File: src/rtl/program_loader.sv
// Boot loader: packs a little-endian byte stream into 32-bit words and writes them to imem from
// address 0, holding the core in reset until the load completes. Trailer checksum: LOADER_CHECKSUM_EN.
module program_loader #(
    parameter int INST_SIZE  = 32,
    parameter int ADDR_WIDTH = 10
) (
    input  logic                  clk,
    input  logic                  rst,
    input  logic                  start,
    input  logic [ADDR_WIDTH:0]   len_words,
    input  logic                  in_valid,
    input  logic [7:0]            in_byte,
    output logic                  in_ready,
    output logic                  imem_we,
    output logic [ADDR_WIDTH-1:0] imem_addr,
    output logic [INST_SIZE-1:0]  imem_wdata,
    output logic                  core_rst,
    output logic                  done,
    output logic                  err,
    output logic [1:0]            dbg_state
);
    // Handshake: a byte moves on a rising edge where in_valid && in_ready; otherwise it is held.
    typedef enum logic [1:0] {IDLE = 2'd0, LOAD = 2'd1, WRITE = 2'd2, RUN = 2'd3} state_t;

    localparam logic [ADDR_WIDTH:0] MAX_LEN = {1'b1, {ADDR_WIDTH{1'b0}}};

    state_t                  r_state;
    logic                    r_in_ready;
    logic                    r_we;
    logic [ADDR_WIDTH-1:0]   r_addr;
    logic [INST_SIZE-1:0]    r_wdata;
    logic                    r_core_rst;
    logic                    r_done;
    logic                    r_err;
    logic [ADDR_WIDTH:0]     r_len;
    logic [ADDR_WIDTH:0]     r_word_cnt;
    logic [1:0]              r_byte_cnt;
    logic [INST_SIZE-9:0]    r_word;
`ifdef LOADER_CHECKSUM_EN
    logic [INST_SIZE-1:0]    r_sum;
    logic                    r_trailer;
`endif

    logic [INST_SIZE-1:0]    w_full_word;
    logic [ADDR_WIDTH:0]     w_next_cnt;

    assign w_full_word = {in_byte, r_word};
    assign w_next_cnt  = r_word_cnt + {{ADDR_WIDTH{1'b0}}, 1'b1};

    always_ff @(posedge clk or posedge rst) begin
        if (rst) begin
            r_state    <= IDLE;
            r_in_ready <= 1'b0;
            r_we       <= 1'b0;
            r_addr     <= '0;
            r_wdata    <= '0;
            r_core_rst <= 1'b1;
            r_done     <= 1'b0;
            r_err      <= 1'b0;
            r_len      <= '0;
            r_word_cnt <= '0;
            r_byte_cnt <= '0;
            r_word     <= '0;
`ifdef LOADER_CHECKSUM_EN
            r_sum      <= '0;
            r_trailer  <= 1'b0;
`endif
        end else begin
            r_done <= 1'b0;
            r_we   <= 1'b0;
            case (r_state)
                // A start in RUN is a reload and follows exactly the IDLE rules.
                IDLE, RUN: begin
                    if (start) begin
                        if (len_words > MAX_LEN) begin
                            r_err      <= 1'b1;
                            r_state    <= IDLE;
                            r_core_rst <= 1'b1;
                        end else begin
                            r_err      <= 1'b0;
                            r_len      <= len_words;
                            r_word_cnt <= '0;
                            r_byte_cnt <= '0;
`ifdef LOADER_CHECKSUM_EN
                            r_sum      <= '0;
                            r_trailer  <= (len_words == '0);
                            r_state    <= LOAD;
                            r_in_ready <= 1'b1;
                            r_core_rst <= 1'b1;
`else
                            if (len_words == '0) begin
                                r_state    <= RUN;
                                r_done     <= 1'b1;
                                r_core_rst <= 1'b0;
                            end else begin
                                r_state    <= LOAD;
                                r_in_ready <= 1'b1;
                                r_core_rst <= 1'b1;
                            end
`endif
                        end
                    end
                end
                LOAD: begin
                    if (in_valid && r_in_ready) begin
                        r_byte_cnt <= r_byte_cnt + 2'd1;
                        case (r_byte_cnt)
                            2'd0:    r_word[7:0]   <= in_byte;
                            2'd1:    r_word[15:8]  <= in_byte;
                            2'd2:    r_word[23:16] <= in_byte;
                            default: ;
                        endcase
                        if (r_byte_cnt == 2'd3) begin
                            r_in_ready <= 1'b0;
`ifdef LOADER_CHECKSUM_EN
                            if (r_trailer) begin
                                if (w_full_word == r_sum) begin
                                    r_state    <= RUN;
                                    r_done     <= 1'b1;
                                    r_core_rst <= 1'b0;
                                end else begin
                                    r_state <= IDLE;
                                    r_err   <= 1'b1;
                                end
                            end else begin
                                r_state <= WRITE;
                                r_we    <= 1'b1;
                                r_addr  <= r_word_cnt[ADDR_WIDTH-1:0];
                                r_wdata <= w_full_word;
                                r_sum   <= r_sum + w_full_word;
                            end
`else
                            r_state <= WRITE;
                            r_we    <= 1'b1;
                            r_addr  <= r_word_cnt[ADDR_WIDTH-1:0];
                            r_wdata <= w_full_word;
`endif
                        end
                    end
                end
                WRITE: begin
                    r_word_cnt <= w_next_cnt;
                    r_in_ready <= 1'b1;
                    r_state    <= LOAD;
                    if (w_next_cnt == r_len) begin
`ifdef LOADER_CHECKSUM_EN
                        r_trailer  <= 1'b1;
`else
                        r_in_ready <= 1'b0;
                        r_state    <= RUN;
                        r_done     <= 1'b1;
                        r_core_rst <= 1'b0;
`endif
                    end
                end
                default: r_state <= IDLE;
            endcase
        end
    end

    assign in_ready   = r_in_ready;
    assign imem_we    = r_we;
    assign imem_addr  = r_addr;
    assign imem_wdata = r_wdata;
    assign core_rst   = r_core_rst;
    assign done       = r_done;
    assign err        = r_err;
    assign dbg_state  = r_state;
endmodule

File: config.mk
export PLATFORM = ihp-sg13g2
export DESIGN_NAME = program_loader
export DESIGN_NICKNAME = d
export VERILOG_FILES = /design/src/rtl/program_loader.sv
export SDC_FILE = /design/constraint.sdc
export NUM_CORES = 1
export LEC_CHECK = 0
export ABC_CLOCK_PERIOD_IN_PS = 2200
export BUFFER_PORTS_ARGS = -buffer_cell sg13g2_buf_2
export CAP_MARGIN = 15
export CORE_ASPECT_RATIO = 2
export CORE_UTILIZATION = 51
export CTS_CLUSTER_SIZE = 4
export DETAILED_ROUTE_END_ITERATION = 16
export MAX_ROUTING_LAYER = Metal4
export PLACE_DENSITY = 0.75
export SETUP_SLACK_MARGIN = 0.3
export SLEW_MARGIN = 40
export SYNTH_ARGS = -nofsm -noshare
export SYNTH_HDL_FRONTEND = slang
export SYNTH_SLANG_ARGS = --single-unit
File: constraint.sdc
create_clock -name clk -period 2.2 [get_ports clk]
set_input_delay 0.44 -clock clk [delete_from_list [all_inputs] [get_ports clk]]
set_output_delay 0.44 -clock clk [all_outputs]
set_load 0.02 [all_outputs]
==> results of run 1 <==
[power groups by stage]
stage	Sequential, W	Clock [W]	Combinational, W
finish	0.00339	0.00163	0.00103
global route	0.00344	0.00173	0.00113
CTS	0.00339	0.00166	0.00104
detailed placement	0.00341	0	0.00103
global placement	0.00339	0	0.000997
floorplan	0.00346	0	0.000612
[worst paths after layout]
path	startpoint	endpoint	depth (start not counted)
worst min-delay path	imem_addr[0]$_DFFE_PP0P_	imem_addr[0]$_DFFE_PP0P_	2
worst max register to register	r_word_cnt[2]$_DFFE_PP0P_	done$_DFF_PP0_	8
worst min register to register	imem_addr[0]$_DFFE_PP0P_	imem_addr[0]$_DFFE_PP0P_	2
min in group asynchronous	rst	r_word[7]$_DFFE_PP0P_	2
max in group asynchronous	rst	dbg_state[0]$_DFFE_PP0P_	4
worst max-delay path	r_word_cnt[2]$_DFFE_PP0P_	done$_DFF_PP0_	8
[routing by layer]
layer	track usage	share of wire	vias to the layer above	wire [um]
Metal5	-	0	-	0
Metal4	0.000361	0.026	0	369
Metal3	0.100	0.37	58	5250
Metal2	0.225	0.60	1380	8500
Metal1	-	-	1597	-
[logic make-up after synthesis]
family,Yosys count,share of synthesized area
DFF,97,0.605
AOI/OAI and AO/OA,51,0.0656
buffers and inverters,29,0.0270
xor gates and xnor gates,6,0.0111
muxes,74,0.171
and+or+nand+nor,100,0.121
[through the flow]
step / worst slack, ps / std cells
after floorplan: 704 / 357
after global placement: 336 / 450
after detailed placement: 286 / 450
after CTS: 349 / 482
after global routing: 301 / 484
final: 420 / 484
[registers in the layout (all words and copies together) (netlist names)]
| signal | flops |
|---|---|
| r_byte_cnt | 2 |
| done | 1 |
| imem_wdata | 32 |
| r_word | 24 |
| dbg_state | 2 |
| r_len | 11 |
| imem_we | 1 |
| err | 1 |
| core_rst | 1 |
| r_word_cnt | 11 |
| in_ready | 1 |
| imem_addr | 10 |
[cells in the final DEF, fill, tap and decap left out, drive strengths merged]
cell type    n
xor2         2
nor2        21
a21o         4
and3         4
dfrbpq      97
nor3         5
o21ai       25
nor2b        7
buf        129
xnor2        4
and2         5
nand2       17
a221oi       6
mux2        74
and4         5
inv         27
nand2b       7
a22oi        3
nor4         9
or4          2
nand4        5
or2          4
a21oi       13
nand3        8
nand3b       1
[repair_timing]
item | in CTS | in global routing
endpoints found under the setup margin | 0 | 3
resized for setup | 0 | 1
setup buffers | 0 | 2
[tightest hold or removal path, cell delays in order (launching register included)]
cell and delay (ps):
dfrbpq_1 180, nand2_1 40, o21ai_1 40
[final cells by class]
type	instances	area share
Clock buffer	17	0.0789
Inverter	12	0.00707
Sequential cell	97	0.500
Multi-Input combinational cell	231	0.305
Timing Repair Buffer	112	0.100
Clock inverter	15	0.00859
==> results.sh, run 1 <==
export IMPL_tightestPinTransition_ps=446
export IMPL_timing_final_max_slew_violations=0
export IMPL_clock_latency_ps=290
export IMPL_fp_coreArea_mm2=0.0152
export IMPL_antenna_cells=0
export IMPL_multi_input_comb_area_mm2=0.00290
export IMPL_initial_utilization=0.517
export IMPL_clkSinkCount=97
export IMPL_clkTransAtPathRegs_ps=30
export IMPL_grt_setup_unrepaired="false"
export IMPL_die_area_mm2=0.0258
export IMPL_fin_tns_setup_ps=0
export IMPL_cts_buffers=17
export IMPL_setup_worst_path_end_class="flip-flop"
export IMPL_fanout_violations=1
export IMPL_final_hold_viol_count=0
export IMPL_netlist_top_cells_count="97 x dfrbpq_1, 74 x mux2_1, 25 x o21ai_1"
export IMPL_criticalPathCategory="flip-flop to flip-flop"
export IMPL_sequential_cell_area_mm2=0.00475
export IMPL_worstPathCellList="and4_2 > buf_1 > and4_1 > o21ai_1 > or4_1 > or4_2 > a21oi_1 > or2_1"
export IMPL_slew_headroom=0.822
export IMPL_min_period_ps=1780
export IMPL_crit_path_max_incr_delay_ps=310
export IMPL_cts_root_to_sink_buffers=2
export IMPL_synth_seq_area_share=0.605
export IMPL_synthMostInstantiatedCell="dfrbpq_1"
export IMPL_critical_path_top_delay_family="simple AND/OR/NAND/NOR gates"
export IMPL_power_frac_clock=0.270
export IMPL_chipWidth_um=123
export IMPL_chipHeight_um=211
export IMPL_initial_antenna_violation_count=0
export IMPL_grt_pass1_vias=3116
export IMPL_num_tap_cells=0
export IMPL_routed_wl_um=14100
export IMPL_vias_per_cell=6.27
export IMPL_antenna_left=0
export IMPL_holdBufCountCts=0
export IMPL_reg2reg_setup_slack_ps=420
export IMPL_violations="max-fanout violations"
export IMPL_totalPowerFinal_w=0.00605
export IMPL_synth_top_area_cell="dfrbpq_1"
export IMPL_total_of_max_cap_violations=0
export IMPL_cts_tree="built"
export IMPL_fmax_ghz=0.562
export IMPL_max_vdd_ir_drop_uv=3170
export IMPL_number_of_design_rule_violations_left_by_the_first_detailed_router_iteration=141
export IMPL_slowest_stage="or4_2"
export IMPL_worst_hold_slack_ps=292
export IMPL_data_required_time_of_the_critical_path_ps=2380
export IMPL_top_level_ports=72
export IMPL_dominantRegCellSynth="dfrbpq_1"
export IMPL_synthToLayoutAreaGrowth_pct=20.9
export IMPL_p_seq_frac=0.560
export IMPL_synthesis_instances=357
export IMPL_cellPowerDensity_mw_per_mm2=637
export IMPL_globalRouteOverflowTotal=0
export IMPL_avgRoutedWirePerCell_um=29.2
export IMPL_detailedRoute_firstPassIterationCount=4
export IMPL_finish_instance_area_mm2=0.00950
export IMPL_grt_usage=0.108
export IMPL_cts_root_buf="buf_8"
export IMPL_vias=3035
export IMPL_synth_area_mm2=0.00786
export IMPL_total_switching_power_w=0.00128
export IMPL_critical_path_buf_inv_count=1
export IMPL_ctsHtreeMaxLevel=4
export IMPL_standard_cell_row_count=46
export IMPL_postLayoutCoreUtil=0.625
export IMPL_hp_class="flip-flop to flip-flop"
export IMPL_period_share=0.809
export IMPL_synth_top_cell_area_share=0.605
export IMPL_clock_skew_ps=4.19
export IMPL_place_port_buffers=71
export IMPL_final_setup_viol_count=0
export IMPL_worst_ep_arrival_time_ps=1960
export IMPL_standby_leakage_power_nw=432
export IMPL_layout_nets=494
export IMPL_gpl_final_weighted_congestion=0.606
export IMPL_drive_above_1_share=0.205
export IMPL_yosys_top_cells_area="dfrbpq_1 60%, mux2_1 17%, o21ai_1 2.9%"
export IMPL_grt_first_pass_wirelength_um=22100
export IMPL_run_status="finished with violations"
export IMPL_internal_power_w=0.00477
export IMPL_grt_max_degree=17
export IMPL_start_kind="flip-flop"
export IMPL_drc=0
export IMPL_detailed_place_hpwl_um=10900
export IMPL_post_synthesis_cell_type_count=31
export IMPL_synth_avg_cell_area_um2=22.0
export IMPL_yosys_register_bits=97
export IMPL_p_sw_frac=0.212
export IMPL_filler_cell_count_in_the_final_layout=702
export IMPL_critical_path_max_fanout=7
export IMPL_power_share_combinational=0.170
export IMPL_mappedNetlistNets=380
export IMPL_synth_warning_count=1
export IMPL_postPlaceCellArea_mm2=0.00865
Note: power is estimated with default switching activity, not from simulation.
==> run 2, diff against run 1 <==
- ABC_CLOCK_PERIOD_IN_PS: 2200 -> 1500
- clock period: 2.2 -> 1.5 ns (I/O delays scaled with it)
==> run 2 against run 1 <==
The run still ends with max-fanout violations unresolved. Clock skew is 20 ps higher. Cell count is 7.6% higher. Routed wire length is 3.1% higher. First-iteration DRC count is 40% higher. Critical path depth is 1 lower. Power is 51% higher. Cell area is 6.6% higher. Utilization is 4.1 points higher. Clock power is 48% higher. Hold slack worse by 120 ps. Global-route usage is 0.15 points higher. Register-to-register slack worse by 400 ps. Critical path type unchanged. Highest routed layer unchanged.
==> results.sh, run 2 (synthesis gave the netlist of run 1 again) <==
export IMPL_max_vdd_ir_drop_uv=7750
export IMPL_grt_pass1_vias=3276
export IMPL_p_sw_frac=0.217
export IMPL_timing_reg2reg_worst_path_depth=7
export IMPL_mostFrequentLayoutCell="dfrbpq_1"
export IMPL_fmax_ghz=0.675
export IMPL_vias_per_cell=6.17
export IMPL_globalRouteOverflowTotal=0
export IMPL_critical_path_max_fanout=4
export IMPL_antenna_left=0
export IMPL_period_share=0.988
export IMPL_p_seq_frac=0.546
export IMPL_postPlaceCellArea_mm2=0.00892
export IMPL_place_port_buffers=71
export IMPL_criticalPathCategory="flip-flop to flip-flop"
export IMPL_ctsHtreeMaxLevel=4
export IMPL_final_setup_worst_slack_ps=18.5
export IMPL_violations="max-fanout violations"
export IMPL_timing_rr_end="done$_DFF_PP0_"
export IMPL_rr_startpoint="r_word_cnt[0]$_DFFE_PP0P_"
export IMPL_standby_leakage_power_nw=400
export IMPL_initial_antenna_violation_count=0
export IMPL_finish_instance_area_mm2=0.0101
export IMPL_num_tap_cells=0
export IMPL_layout_cells_non_filler=521
export IMPL_reg2reg_setup_slack_ps=20
export IMPL_pre_cts_slack_ps=-30.0
export IMPL_power_share_combinational=0.189
export IMPL_drive_above_1_share=0.286
export IMPL_mostFrequentLayoutCells="89 x dfrbpq_1, 81 x buf_2, 74 x mux2_1"
export IMPL_tightestPinTransition_ps=232
export IMPL_setup_worst_path_end_class="flip-flop"
export IMPL_number_of_design_rule_violations_left_by_the_first_detailed_router_iteration=197
export IMPL_clkSinkCount=97
export IMPL_layout_nets=531
export IMPL_grt_setup_unrepaired="true"
export IMPL_total_switching_power_w=0.00197
export IMPL_drc=0
export IMPL_cts_root_buf="buf_8"
export IMPL_clock_latency_ps=310
export IMPL_vias=3213
export IMPL_run_status="finished with violations"
export IMPL_data_required_time_of_the_critical_path_ps=1680
export IMPL_fp_coreArea_mm2=0.0152
export IMPL_fanout_violations=1
export IMPL_grt_usage=0.109
export IMPL_cts_root_to_sink_buffers=2
export IMPL_avgRoutedWirePerCell_um=28.0
export IMPL_chipWidth_um=123
export IMPL_clock_skew_ps=24.2
export IMPL_standard_cell_row_count=46
export IMPL_min_period_ps=1480
export IMPL_hp_class="input port to flip-flop"
export IMPL_start_kind="flip-flop"
export IMPL_synthToLayoutAreaGrowth_pct=28.9
export IMPL_detailed_place_hpwl_um=10900
export IMPL_antenna_cells=0
export IMPL_top_level_ports=72
export IMPL_dpl_cell_count=475
export IMPL_gpl_final_weighted_congestion=0.614
export IMPL_total_of_max_cap_violations=0
export IMPL_worst_ep_arrival_time_ps=1660
export IMPL_postLayoutCoreUtil=0.667
export IMPL_grt_max_degree=17
export IMPL_cts_tree="built"
export IMPL_final_setup_viol_count=0
export IMPL_power_frac_clock=0.265
export IMPL_final_hold_viol_count=0
export IMPL_grt_first_pass_wirelength_um=22500
export IMPL_cts_buffers=17
export IMPL_holdBufCountCts=0
export IMPL_setup_worst_path_end="done$_DFF_PP0_"
export IMPL_chipHeight_um=211
export IMPL_slew_headroom=0.907
export IMPL_cellPowerDensity_mw_per_mm2=899
export IMPL_initial_utilization=0.517
export IMPL_routed_wl_um=14600
export IMPL_detailedRoute_firstPassIterationCount=4
export IMPL_largest_register_ffs=32
export IMPL_die_area_mm2=0.0258
export IMPL_worstSetupStartpoint="r_word_cnt[0]$_DFFE_PP0P_"
export IMPL_timing_final_max_slew_violations=0
export IMPL_fin_tns_setup_ps=0
export IMPL_clkTransAtPathRegs_ps=30
export IMPL_internal_power_w=0.00713
==> run 2: cell type report <==
class,instances,area [um2]
repair buffers,149,1460
inverters,12,72.6
flip-flops and latches,97,4770
fillers,677,5060
clock inverters,15,81.6
multi-input cells,231,3000
clock buffers,17,749
==> run 2: critical path, stage by stage (launching register included) <==
cell and delay [ps]:
dfrbpq_2 210, and4_1 210, and4_1 210, o21ai_1 80, or4_1 220, or4_2 300
a21oi_2 70, or2_1 70
==> run 2: through the flow <==
| stage | hold WS (ps) | total power, W |
|---|---|---|
| after floorplan | 298 | 0.00598 |
| final | 177 | 0.00911 |
| after global routing | 110 | 0.00947 |
| after detailed placement | 283 | 0.00659 |
| after global placement | 276 | 0.00651 |
| after CTS | 183 | 0.00911 |
==> run 2: timing repair <==
item                                    in CTS  in global routing
endpoints found under the setup margin      59                 45
pin swaps                                   11                 13
resized for setup                           28                 22
setup buffers                               10                  4
cloned                                       0                  0
==> run 2: how the worst min path moves through the flow <==
stage,startpoint,endpoint,slack (ps),depth (start not counted)
floorplan,r_word_cnt[10]$_DFFE_PP0P_,r_word_cnt[10]$_DFFE_PP0P_,300,1
global placement,imem_addr[4]$_DFFE_PP0P_,imem_addr[4]$_DFFE_PP0P_,280,2
detailed placement,imem_addr[4]$_DFFE_PP0P_,imem_addr[4]$_DFFE_PP0P_,280,2
CTS,len_words[3],r_len[3]$_DFFE_PP0P_,180,2
global route,len_words[9],r_len[9]$_DFFE_PP0P_,110,2
finish,len_words[9],r_len[9]$_DFFE_PP0P_,180,2
==> run 2: power by group through the flow <==
| stage | Clock [W] | Sequential [W] | Combinational, W |
|---|---|---|---|
| after floorplan | 0 | 0.00507 | 0.000908 |
| after global placement | 0 | 0.00496 | 0.00155 |
| after detailed placement | 0 | 0.00499 | 0.00159 |
| after CTS | 0.00244 | 0.00498 | 0.00169 |
| after global routing | 0.00256 | 0.00504 | 0.00186 |
| final | 0.00242 | 0.00497 | 0.00172 |
==> run 2: per-layer routing <==
metal | track usage | wire (um)
Metal2 | 0.229 | 8750
Metal3 | 0.101 | 5450
Metal4 | 0 | 359
Metal5 | - | 0
==> run 3, diff against run 2 <==
- CELL_PAD_IN_SITES_DETAIL_PLACEMENT: default -> 0
- CELL_PAD_IN_SITES_GLOBAL_PLACEMENT: default -> 1
- CORE_MARGIN: default -> 22
- CORE_UTILIZATION: 51 -> 42
- PLACE_DENSITY: 0.75 -> 0.74
==> run 3 against run 2 <==
The run still ends with max-fanout violations unresolved. Maximum frequency rose by 0.77%. Sequential power barely moved. Clock-buffer cell count did not move. Critical path depth rose by 1. Hold slack improved by 27 ps. Cell count fell by 0.19%. Clock power barely moved. Flip-flop and latch count did not move. Largest cell class unchanged. Highest routed layer unchanged.
==> results.sh, run 3 (synthesis gave the netlist of run 1 again) <==
export IMPL_fmax_ghz=0.680
export IMPL_clkSinkCount=97
export IMPL_largest_register_ffs=32
export IMPL_run_status="finished with violations"
export IMPL_critical_path_top_delay_family="simple AND/OR/NAND/NOR gates"
export IMPL_pre_cts_slack_ps=-15.4
export IMPL_avgRoutedWirePerCell_um=28.0
export IMPL_vias_per_cell=6.04
export IMPL_drive_above_1_share=0.263
export IMPL_top_level_ports=72
export IMPL_initial_utilization=0.431
export IMPL_standard_cell_row_count=50
export IMPL_chipHeight_um=237
export IMPL_number_of_design_rule_violations_left_by_the_first_detailed_router_iteration=187
export IMPL_die_area_mm2=0.0334
export IMPL_tightestPinTransition_ps=237
export IMPL_cts_root_buf="buf_8"
export IMPL_drc=0
export IMPL_final_setup_viol_count=0
export IMPL_worstPathCellList="nand4_1 > buf_2 > nor4_2 > nor4_2 > or4_1 > or4_2 > a21oi_2 > or2_1"
export IMPL_gpl_final_weighted_congestion=0.648
export IMPL_place_port_buffers=71
export IMPL_clock_latency_ps=290
export IMPL_hp_class="input port to flip-flop"
export IMPL_fp_coreArea_mm2=0.0182
export IMPL_critical_path_buf_inv_count=1
export IMPL_final_setup_worst_slack_ps=29.8
export IMPL_cellPowerDensity_mw_per_mm2=899
export IMPL_slew_headroom=0.905
export IMPL_total_of_max_cap_violations=0
export IMPL_crit_path_max_incr_delay_ps=310
export IMPL_filler_cell_count_in_the_final_layout=973
export IMPL_synthToLayoutAreaGrowth_pct=27.6
export IMPL_grt_usage=0.0866
export IMPL_final_hold_viol_count=0
export IMPL_setup_worst_path_end_class="flip-flop"
export IMPL_layout_nets=530
export IMPL_mostFrequentLayoutCell="dfrbpq_1"
export IMPL_dpl_cell_count=475
export IMPL_grt_setup_unrepaired="true"
export IMPL_routed_wl_um=14500
export IMPL_worst_ep_arrival_time_ps=1650
export IMPL_chipWidth_um=141
export IMPL_initial_antenna_violation_count=0
export IMPL_antenna_cells=0
export IMPL_detailedRoute_firstPassIterationCount=4
export IMPL_criticalPathCategory="flip-flop to flip-flop"
export IMPL_globalRouteOverflowTotal=0
export IMPL_start_kind="flip-flop"
export IMPL_ctsHtreeMaxLevel=4
export IMPL_detailed_place_hpwl_um=11400
export IMPL_critical_path_most_common_cell="nor4_2"
export IMPL_antenna_left=0
export IMPL_grt_pass1_vias=3318
export IMPL_min_period_ps=1470
export IMPL_worst_hold_slack_ps=204
export IMPL_grt_first_pass_wirelength_um=22600
export IMPL_mostFrequentLayoutCells="92 x dfrbpq_1, 83 x buf_2, 74 x mux2_1"
export IMPL_cts_buffers=17
export IMPL_vias=3140
export IMPL_num_tap_cells=0
export IMPL_max_vdd_ir_drop_uv=6300
export IMPL_layout_cells_non_filler=520
export IMPL_standby_leakage_power_nw=585
export IMPL_period_share=0.980
export IMPL_violations="max-fanout violations"
export IMPL_timing_final_max_slew_violations=0
export IMPL_clkTransAtPathRegs_ps=30
export IMPL_critical_path_max_fanout=4
export IMPL_clock_skew_ps=3.16
export IMPL_slowest_stage="or4_2"
export IMPL_cts_root_to_sink_buffers=2
export IMPL_cts_tree="built"
export IMPL_data_required_time_of_the_critical_path_ps=1680
export IMPL_totalPowerFinal_w=0.00901
export IMPL_fanout_violations=1
export IMPL_grt_max_degree=17
[run 3: cell types whose count changed in the layout (fill, tap and decap cells not counted), sizes merged]
cell | previous run | this run
buf | 166 | 165
[run 3: power by group]
| group | switching, W | internal [W] |
|---|---|---|
| sequential | 0.000328 | 0.00462 |
| clock | 0.000776 | 0.00163 |
| combinational | 0.000804 | 0.000866 |
[run 3: layout make-up]
cell class | instances | area, um2 | share of cell area
Clock buffer | 17 | 749 | 0.0747
Clock inverter | 15 | 81.6 | 0.00814
Inverter | 12 | 70.8 | 0.00706
Multi-Input combinational cell | 231 | 2950 | 0.294
Sequential cell | 97 | 4760 | 0.475
Timing Repair Buffer | 148 | 1410 | 0.141
[run 3: final timing paths]
kind                                                 from                       end  slack, ps  cells after the start
worst min register to register   imem_addr[4]$_DFFE_PP0P_  imem_addr[4]$_DFFE_PP0P_        280                      2
max in group asynchronous                             rst      r_len[0]$_DFFE_PP0P_        830                      4
worst max register to register  r_word_cnt[2]$_DFFE_PP0P_            done$_DFF_PP0_         30                      8
min in group asynchronous                             rst  imem_addr[4]$_DFFE_PP0P_        240                      2
worst max-delay path            r_word_cnt[2]$_DFFE_PP0P_            done$_DFF_PP0_         30                      8
worst min-delay path                         len_words[0]      r_len[0]$_DFFE_PP0P_        200                      2
[run 3: worst reg2reg max path, stage by stage (launching register included)]
cell and delay (ps):
dfrbpq_2 200, nand4_1 170, buf_2 150, nor4_2 120
nor4_2 90, or4_1 170, or4_2 310, a21oi_2 80
or2_1 70
[run 3: per-stage QoR]
stage,setup TNS (ps),util,instance area [um2]
2_1_floorplan,0,-,7930
3_3_place_gp,0,0.490,8930
3_5_place_dp,-96.0,0.490,8930
4_1_cts,0,0.545,9950
5_1_grt,-143,0.550,10000
6_report,0,0.550,10000
[run 3: per-layer routing]
| metal | vias to the layer above | track usage | wire (um) |
|---|---|---|---|
| Metal1 | 1672 | - | - |
| Metal2 | 1429 | 0.176 | 8470 |
| Metal3 | 39 | 0.0841 | 5800 |
| Metal4 | 0 | 0.000993 | 276 |
| Metal5 | - | - | 0 |
[run 3: what timing repair did]
item                       in CTS  in global routing
setup endpoints to repair      64                 92
hold buffers                    0                  0
gates resized for setup        16                 12
pin swaps                       3                 10
setup buffers                  10                  3
hold endpoints to repair        0                  0
